## src/rtl/mem_port_arbiter_pkg.sv

```systemverilog
// rtl/mem_port_arbiter_pkg.sv - shared constants for the fetch/data memory port arbiter
package mem_port_arbiter_pkg;

  localparam int ADDR_W_DEF = 32;
  localparam int DATA_W_DEF = 32;

  localparam logic [1:0] ST_IDLE    = 2'd0;
  localparam logic [1:0] ST_IF_BUSY = 2'd1;
  localparam logic [1:0] ST_DM_BUSY = 2'd2;
  localparam logic [1:0] ST_DONE    = 2'd3;

  localparam logic PORT_IF = 1'b0;
  localparam logic PORT_DM = 1'b1;

  function automatic logic [3:0] sat_inc4(input logic [3:0] v);
    return (v == 4'hF) ? v : v + 4'd1;
  endfunction

endpackage

```

## src/rtl/arb_watchdog.sv

```systemverilog
// rtl/arb_watchdog.sv - 8-bit watchdog counter with enable, clear and terminal count
module arb_watchdog #(
  parameter logic [7:0] LIMIT = 8'd255
) (
  input  logic clk,
  input  logic rst_n,
  input  logic en,
  input  logic clr,
  output logic tc
);

  logic [7:0] cnt;

  // Fires in the cycle whose increment would bring the count to LIMIT.
  assign tc = en && (cnt == LIMIT - 8'd1);

  always_ff @(posedge clk or negedge rst_n) begin
    if (!rst_n) begin
      cnt <= '0;
    end else if (clr) begin
      cnt <= '0;
    end else if (en) begin
      cnt <= cnt + 8'd1;
    end
  end

endmodule

```

## src/rtl/mem_port_arbiter.sv

```systemverilog
// rtl/mem_port_arbiter.sv - serialises IF and MEM stage accesses onto one variable-latency memory
module mem_port_arbiter
  import mem_port_arbiter_pkg::*;
#(
  parameter int ADDR_W       = ADDR_W_DEF,
  parameter int DATA_W       = DATA_W_DEF,
  parameter int STARVE_LIMIT = 4,
  parameter int TIMEOUT      = 255
) (
  input  logic              clk,
  input  logic              rst_n,
  input  logic              if_req,
  input  logic [ADDR_W-1:0] if_addr,
  output logic              if_stall,
  output logic              if_done,
  output logic [DATA_W-1:0] if_rdata,
  input  logic              dm_req,
  input  logic              dm_we,
  input  logic [ADDR_W-1:0] dm_addr,
  input  logic [DATA_W-1:0] dm_wdata,
  output logic              dm_stall,
  output logic              dm_done,
  output logic [DATA_W-1:0] dm_rdata,
  output logic              mem_req,
  output logic              mem_we,
  output logic [ADDR_W-1:0] mem_addr,
  output logic [DATA_W-1:0] mem_wdata,
  input  logic              mem_ready,
  input  logic [DATA_W-1:0] mem_rdata,
  output logic              err_timeout
);

  localparam logic [3:0] STARVE_LIM = 4'(STARVE_LIMIT);

  logic [1:0] state;
  logic       owner;
  logic [3:0] starve_cnt;
  logic       busy;
  logic       wd_tc;
  logic       dm_wins;

  assign if_stall = if_req && !if_done;
  assign dm_stall = dm_req && !dm_done;
  assign busy     = (state == ST_IF_BUSY) || (state == ST_DM_BUSY);
  assign dm_wins  = dm_req && (!if_req || (starve_cnt < STARVE_LIM));

  arb_watchdog #(
    .LIMIT(8'(TIMEOUT))
  ) u_watchdog (
    .clk  (clk),
    .rst_n(rst_n),
    .en   (busy),
    .clr  (!busy || mem_ready),
    .tc   (wd_tc)
  );

  always_ff @(posedge clk or negedge rst_n) begin
    if (!rst_n) begin
      state       <= ST_IDLE;
      owner       <= PORT_IF;
      starve_cnt  <= '0;
      mem_req     <= 1'b0;
      mem_we      <= 1'b0;
      mem_addr    <= '0;
      mem_wdata   <= '0;
      if_done     <= 1'b0;
      dm_done     <= 1'b0;
      if_rdata    <= '0;
      dm_rdata    <= '0;
      err_timeout <= 1'b0;
    end else begin
      if_done <= 1'b0;
      dm_done <= 1'b0;
      case (state)
        ST_IDLE: begin
          if (dm_wins) begin
            state      <= ST_DM_BUSY;
            owner      <= PORT_DM;
            mem_req    <= 1'b1;
            mem_we     <= dm_we;
            mem_addr   <= dm_addr;
            mem_wdata  <= dm_wdata;
            starve_cnt <= if_req ? sat_inc4(starve_cnt) : 4'd0;
          end else if (if_req) begin
            state      <= ST_IF_BUSY;
            owner      <= PORT_IF;
            mem_req    <= 1'b1;
            mem_we     <= 1'b0;
            mem_addr   <= if_addr;
            starve_cnt <= 4'd0;
          end
        end
        ST_IF_BUSY, ST_DM_BUSY: begin
          // mem_ready wins over a watchdog expiry landing in the same cycle.
          if (mem_ready || wd_tc) begin
            state   <= ST_DONE;
            mem_req <= 1'b0;
            mem_we  <= 1'b0;
            if (!mem_ready) begin
              err_timeout <= 1'b1;
            end
            if (owner == PORT_IF) begin
              if_rdata <= mem_ready ? mem_rdata : '0;
              if_done  <= 1'b1;
            end else begin
              if (!mem_we) begin
                dm_rdata <= mem_ready ? mem_rdata : '0;
              end
              dm_done <= 1'b1;
            end
          end
        end
        default: begin
          state <= ST_IDLE;
        end
      endcase
    end
  end

endmodule

```

## config.mk

```make
export PLATFORM = asap7
export DESIGN_NAME = mem_port_arbiter
export DESIGN_NICKNAME = d
export VERILOG_FILES = /design/src/rtl/mem_port_arbiter_pkg.sv /design/src/rtl/arb_watchdog.sv /design/src/rtl/mem_port_arbiter.sv
export SDC_FILE = /design/constraint.sdc
export NUM_CORES = 1
export LEC_CHECK = 0
export BUFFER_PORTS_ARGS = -buffer_cell BUFx2_ASAP7_75t_R
export CAP_MARGIN = 20
export CORE_MARGIN = 1
export CORE_UTILIZATION = 56
export CORNER = BC
export DETAILED_ROUTE_END_ITERATION = 10
export PLACE_DENSITY = 0.87
export REMOVE_ABC_BUFFERS = 1
export SLEW_MARGIN = 20
export SYNTH_ARGS = -nofsm -noshare
export SYNTH_HDL_FRONTEND = slang
export SYNTH_HIERARCHICAL = 1
export SYNTH_MINIMUM_KEEP_SIZE = 0
export SYNTH_SLANG_ARGS = --single-unit
```

## constraint.sdc

```tcl
# times in ps, capacitances in fF
create_clock -name clk -period 907 [get_ports clk]
set_input_delay 0 -clock clk [delete_from_list [all_inputs] [get_ports clk]]
set_output_delay 0 -clock clk [all_outputs]
set_load 0.5 [all_outputs]
```

* Word level (Yosys, flattened, before mapping) *
Cells that the tools add are included.

word-level totals
  logic and storage cells = 78
  output and inout port bits = 135
  flip-flop bits (word level) = 148

cells by class
  reduce and logical (&&, ||, !) cells = 25
  add/sub/neg operators = 2
  muxes and demuxes = 27
  equal/unequal tests = 7
  magnitude comparators = 1
  bitwise logic cells = 3

operators with widths
  kind                                                 count
  2-to-1 mux 32 bit                                    3
  2-to-1 mux 4 bit                                     4
  2-to-1 mux 8 bit                                     2
  2-to-1 mux 1 bit                                     12
  AND reduction 3 bit                                  4
  adder 8 x 1 -> 8 bit, second input constant          1
  equality test 8 bit, second input constant           1
  2-to-1 mux 2 bit                                     3
  != test 3 bit, second input constant                 2
  AND reduction 2 bit                                  3
  nonzero test 2 bit                                   3
  adder 4 x 1 -> 4 bit, second input constant          1
  equality test 4 bit, second input constant           1
  logical AND 1 bit                                    4
  logical NOT 1 bit                                    4
  logical OR 1 bit                                     4
  < comparator 4 x 3 -> 1 bit, second input constant   1
  one-hot mux 1 bit (2 select lines)                   2
  one-hot mux 2 bit (2 select lines)                   1
  AND reduction 4 bit                                  1
  inverter 1 bit                                       3
  equality test 2 x 1 -> 1 bit, second input constant  1
  equality test 2 bit, second input constant           1
  logical NOT 2 bit                                    1
  2 further kinds                                      2

* Longest topological paths before layout *
  depth after elaboration = 6
  gate-level depth with buffers = 13
  depth with buffers taken out = 11

* Cells and area by module *
The synthesis kept the hierarchy.

by module, submodules not included
  module            instances  area each (sq um)  cells an instance
  mem_port_arbiter  1          95.878             644
  arb_watchdog      1          5.934              40

* Least setup slack after synthesis *
OpenSTA, ideal clock, no wires.

  path type = register to register
  from = register state[0]
  to = register if_rdata[13]
  slack = 609.4 ps
  data required time = 892.3 ps
  cell stages (with the launch flop) = 13
  library setup time = 14.7 ps
  data arrival time = 282.9 ps
  cells stage by stage = DFFASRHQNx1 -> XNOR2x1 -> INVx1 -> INVx1 -> OR4x1 -> OR4x1 -> INVx1 -> NOR2x1 -> OR3x2 -> INVx4 -> BUFx6f -> AND3x1 -> AO21x2

between the ends
  word-level cells in the longest chain between the ends = 5

ends and longest elaborated chain
  what                                                                 RTL line                 source
  start, declared                                                      mem_port_arbiter.sv:35   logic [1:0] state;
  start signal, assigned                                               mem_port_arbiter.sv:59   state <= ST_IDLE;
  start signal, assigned                                               mem_port_arbiter.sv:77   state <= ST_DM_BUSY;
  start signal, assigned                                               mem_port_arbiter.sv:85   state <= ST_IF_BUSY;
  equality test 2 x 1 -> 1 bit or equality test 2 bit (tied branches)  mem_port_arbiter.sv:44   assign busy = (state == ST_IF_BUSY) || (state == ST_DM_BUSY);
  logical OR 1 bit *                                                   mem_port_arbiter.sv:44
  via busy                                                             mem_port_arbiter.sv:38   logic busy;
  logical AND 1 bit *                                                  arb_watchdog.sv:15       assign tc = en && (cnt == LIMIT - 8'd1);
  via wd_tc                                                            mem_port_arbiter.sv:39   logic wd_tc;
  logical OR 1 bit *                                                   mem_port_arbiter.sv:95   if (mem_ready || wd_tc) begin
  AND reduction 3 bit (no line) *                                      n/a
  end signal, assigned                                                 mem_port_arbiter.sv:103  if_rdata <= mem_ready ? mem_rdata : '0;
  end, declared                                                        mem_port_arbiter.sv:16   output logic [DATA_W-1:0] if_rdata,

Mark *: on every way through the listed nets, which the timed path passes. The rest lies on a longest branch.
A chain may end at the register's enable or synchronous reset.

* Worst setup path in the final report *
  from = register state[0]
  to = register dm_rdata[0]

between the ends
  word-level cells in the longest chain between the ends = 5

ends and longest elaborated chain
  what                                                                 RTL line                 source
  equality test 2 x 1 -> 1 bit or equality test 2 bit (tied branches)  mem_port_arbiter.sv:44
  logical OR 1 bit *                                                   mem_port_arbiter.sv:44
  via busy                                                             mem_port_arbiter.sv:38
  logical AND 1 bit *                                                  arb_watchdog.sv:15
  via wd_tc                                                            mem_port_arbiter.sv:39
  logical OR 1 bit *                                                   mem_port_arbiter.sv:95
  AND reduction 4 bit (no line) *                                      n/a
  end signal, assigned                                                 mem_port_arbiter.sv:107  dm_rdata <= mem_ready ? mem_rdata : '0;
  end, declared                                                        mem_port_arbiter.sv:23   output logic [DATA_W-1:0] dm_rdata,

Marked as above.

==> summary.md <==
| Metric | Value |
|---|---|
| Status | finished, violations left |
| Failing checks | hold timing |
| Diode count | 0 |
| Vias after detailed routing | 12280 |
| Largest cells by area after synthesis | DFFASRHQNx1 55%, AOI21x1 7.7%, INVx1 6.2% |
| Flops & latches, synth | 147 |
| DRT Wirelength | 4586 um |
| Starting Density | 57.23% |
| XOR/XNOR Fraction of Synth Area | 0.6444% |
| Die ar. | 239.7 um^2 |
| Max VDD drop | 2.642 mV |
| Nets | 1741 |
| Register area share after synthesis | 54.73% |
| Die X-Extent | 15.48 um |
| Post-synth top area cell | DFFASRHQNx1 |
| Synth cell types | 26 |
| Commonest non-fill, non-tap cells in the layout | 795 x BUFx2, 147 x DFFASRHQNx1, 147 x TIEHIx1 |
| Share of the synthesized area in the top cell type | 54.73% |
| GRT Util Overall | 15.09% |
| Hold Path Cell Cnt | 4 |
| Cell-by-cell listing of the critical path | XNOR2x1 -> INVx1 -> INVx1 -> OR4x1 -> OR4x1 -> INVx1 -> NOR2x1 -> OR4x2 -> BUFx3 -> AOI21x1 -> BUFx2 -> AOI21x1 -> BUFx2 |
| Routed Antenna Nets | 0 |
| TritonCTS clock tree | built |
| Setup CP Type | flop to flop |
| DRC viols | 0 |
| Ys async rst share | 100.0% |
| DP HPWL | 1715 um |
| Area share of and/or/nand/nor cells after synthesis | 11.70% |
| Vias per cell | 7.148 |
| Slew Viols, Final | 0 |
| M4 wire len | 929 um |
| Final setup vio count | 0 |
| Fmax | 2173 MHz |
| PwrDens | 8776 nW/um^2 |
| Fin crit period | 460.2 ps |
| Type of origin of the critical path | flop |
| Share of layout cells above drive strength 1 | 60.31% |
| Fin Clk Skew | 5.395 ps |
| Critical path's most frequent cell | INVx1 |
| Slowest stage delay, CP | 66 ps |
| Cell area after synthesis | 101.8 um^2 |
| Num CTS Buffers | 17 |
| Syn Area/Cell | 0.1488 um^2 |
| Reg2reg start | state[0]$_DFFE_PN0P_ |
| WP buf/inv | 6 |
| Max Buffers Root-to-Sink | 2 |
| CP Depth | 13 |
| Number of placed I/O pins | 269 |
| Hold Violations, Final | 16 |
| Gates resized, CTS repair | 0 |
| Worst Hold Slack | -20.44 ps |
| RSZ-0062 raised after global routing | no |
| Wl on M2 | 1062 um |
| GRT overflow | 0 |
| R2R depth | 13 |
| HP Start | dm_addr[27] |
| WHS Endpoint | mem_addr[27]$_DFFE_PN0P_ |
| Crit-path max FO | 50 |
| First-pass DRT Iterations | 5 |
| DRT iter0 DRCs | 413 |
| Slew @ Worst Pin | 240.8 ps |
| Max layer used | M7 |
| Clock Latency Late Sink | 64 ps |
| Crit-path slowest cell | BUFx3 |
| Height of the chip | 15.48 um |
| Commonest non-fill, non-tap cell in the layout | BUFx2 |
| Clock sinks | 147 |
| Leakage | 85.46 nW |
| Family with the most delay on the worst path | buffers and inverters |
| Crit path capture type | flop |
| Reg2reg setup slack | 447 ps |
| M3 wire len | 2265 um |
| Core area | 177.9 um^2 |
| Largest family of logic cells by synthesized area | compound AO/OA/AOI/OAI gates |
| Per-cell routed wire length | 2.669 um |
| Critical path arrival | 517 ps |
| Port bufs | 268 |
| Setup_tns | 0 ps |
| Placed Area | 128.0 um^2 |
| First-pass GRT wire length | 4622 um |
| Post-synthesis compound-gate area fraction | 23.01% |
| H-Tree Depth | 4 |
| Reg clk slew, reported paths | 13 ps |
| Largest net degree at the start of global routing | 67 |
| Hold WC Path Type | primary input to flop |
| Primary flip-flop cell chosen by synthesis mapping | DFFASRHQNx1 |
| Area growth syn-to-layout | 68.15% |
| Final Cell Area | 171.2 um^2 |
| Data required, critical path | 964 ps |
| Row count | 49 |
| RD Place Congestion | 0.5754 |
| Adder-cell area share of the yosys netlist | 0% |
| CTS root buf | BUFx4 |
| Slew margin rel. | 24.76% |
| Synth warnings | 33 |
| Mapped Cells | 684 |
| Vias in the first global route | 8703 |
| Crit share post-route | 50.74% |
| Reg-to-reg endpoint | dm_rdata[0]$_DFFE_PN0P_ |
| Maxcap violations | 0 |
cell type report:
cell class,count,area (um^2)
timing repair buffer,800,58.89
sequential,147,55.72
multi-input combinational,349,36.01
tie,147,6.430
fill,314,6.692
clock buffer,21,3.980
inverter,145,6.386
tap,98,2.858
clock inverter,11,0.9185
layer usage:
metal  vias to the layer above  global-route usage, %
M1                        3880                      -
M3                        1998                  31.20
M2                        6064                  32.13
M7                           -                      0
M4                         331                  6.818
M5                           4                  4.032
M6                           4                      0
stage by stage:
stage               utilization, %  power (mW)  std cells  setup WS, ps  hold slack, ps
floorplan                        -      0.8398        788         449.1          -16.90
global placement             71.57       1.002       1158         527.5           16.31
detailed placement           71.93       1.012       1160         522.4          -6.478
CTS                          84.48       1.343       1431         492.7          -34.32
global route                 96.24       1.523       1718         447.3          -22.91
finish                       96.24       1.502       1718         446.8          -20.44
how the worst max path moves through the flow:
stage	slack (ps)	from	endpoint
2_1_floorplan	449	state[0]$_DFFE_PN0P_	dm_rdata[0]$_DFFE_PN0P_
3_3_place_gp	527	state[0]$_DFFE_PN0P_	dm_rdata[22]$_DFFE_PN0P_
3_5_place_dp	522	state[0]$_DFFE_PN0P_	dm_rdata[23]$_DFFE_PN0P_
4_1_cts	493	state[0]$_DFFE_PN0P_	dm_rdata[22]$_DFFE_PN0P_
5_1_grt	447	state[0]$_DFFE_PN0P_	dm_rdata[0]$_DFFE_PN0P_
6_report	447	state[0]$_DFFE_PN0P_	dm_rdata[0]$_DFFE_PN0P_
flip-flops by register name (all words and copies together) (netlist names), 2 cells and up:
signal          flops
starve_cnt          3
mem_wdata          32
dm_rdata           32
u_watchdog/cnt      8
mem_addr           32
if_rdata           32
state               2
synth_stat cells, drive strengths merged (2+ instances only):
master,instances
OA21,34
AO32,2
DFFASRHQN,147
OR2,2
NOR2,3
BUF,41
OR4,6
OAI21,6
NAND2,38
AND3,41
OA22,32
TIEHI,2
OR3,5
AOI21,67
XOR2,3
AND2,40
AO21,67
INV,145
kinds of logic after synthesis:
kind of cell | Yosys count
buffers and inverters | 186
other | 2
AND/OR/NAND/NOR | 135
AO/OA/AOI/OAI | 210
flip-flops | 147
XOR/XNOR | 4
tightest hold or removal path, delay by kind of cell:
kind / cells / cell delay [ps]
AO/OA/AOI/OAI: 2 / 31
buffers and inverters: 2 / 24
timing repair:
action	4_1_cts	5_1_grt
hold buffers	239	287
hold endpoints to repair	218	114
setup buffers	0	0
power breakdown:
group | switching [mW] | total (mW) | leakage, nW | internal, mW
Combinational | 0.352 | 0.768 | 63.8 | 0.416
Sequential | 0.0851 | 0.497 | 17.3 | 0.412
Clock | 0.109 | 0.238 | 4.42 | 0.129
Total | 0.546 | 1.50 | 85.5 | 0.956
Note: power is estimated with default switching activity, not from simulation.
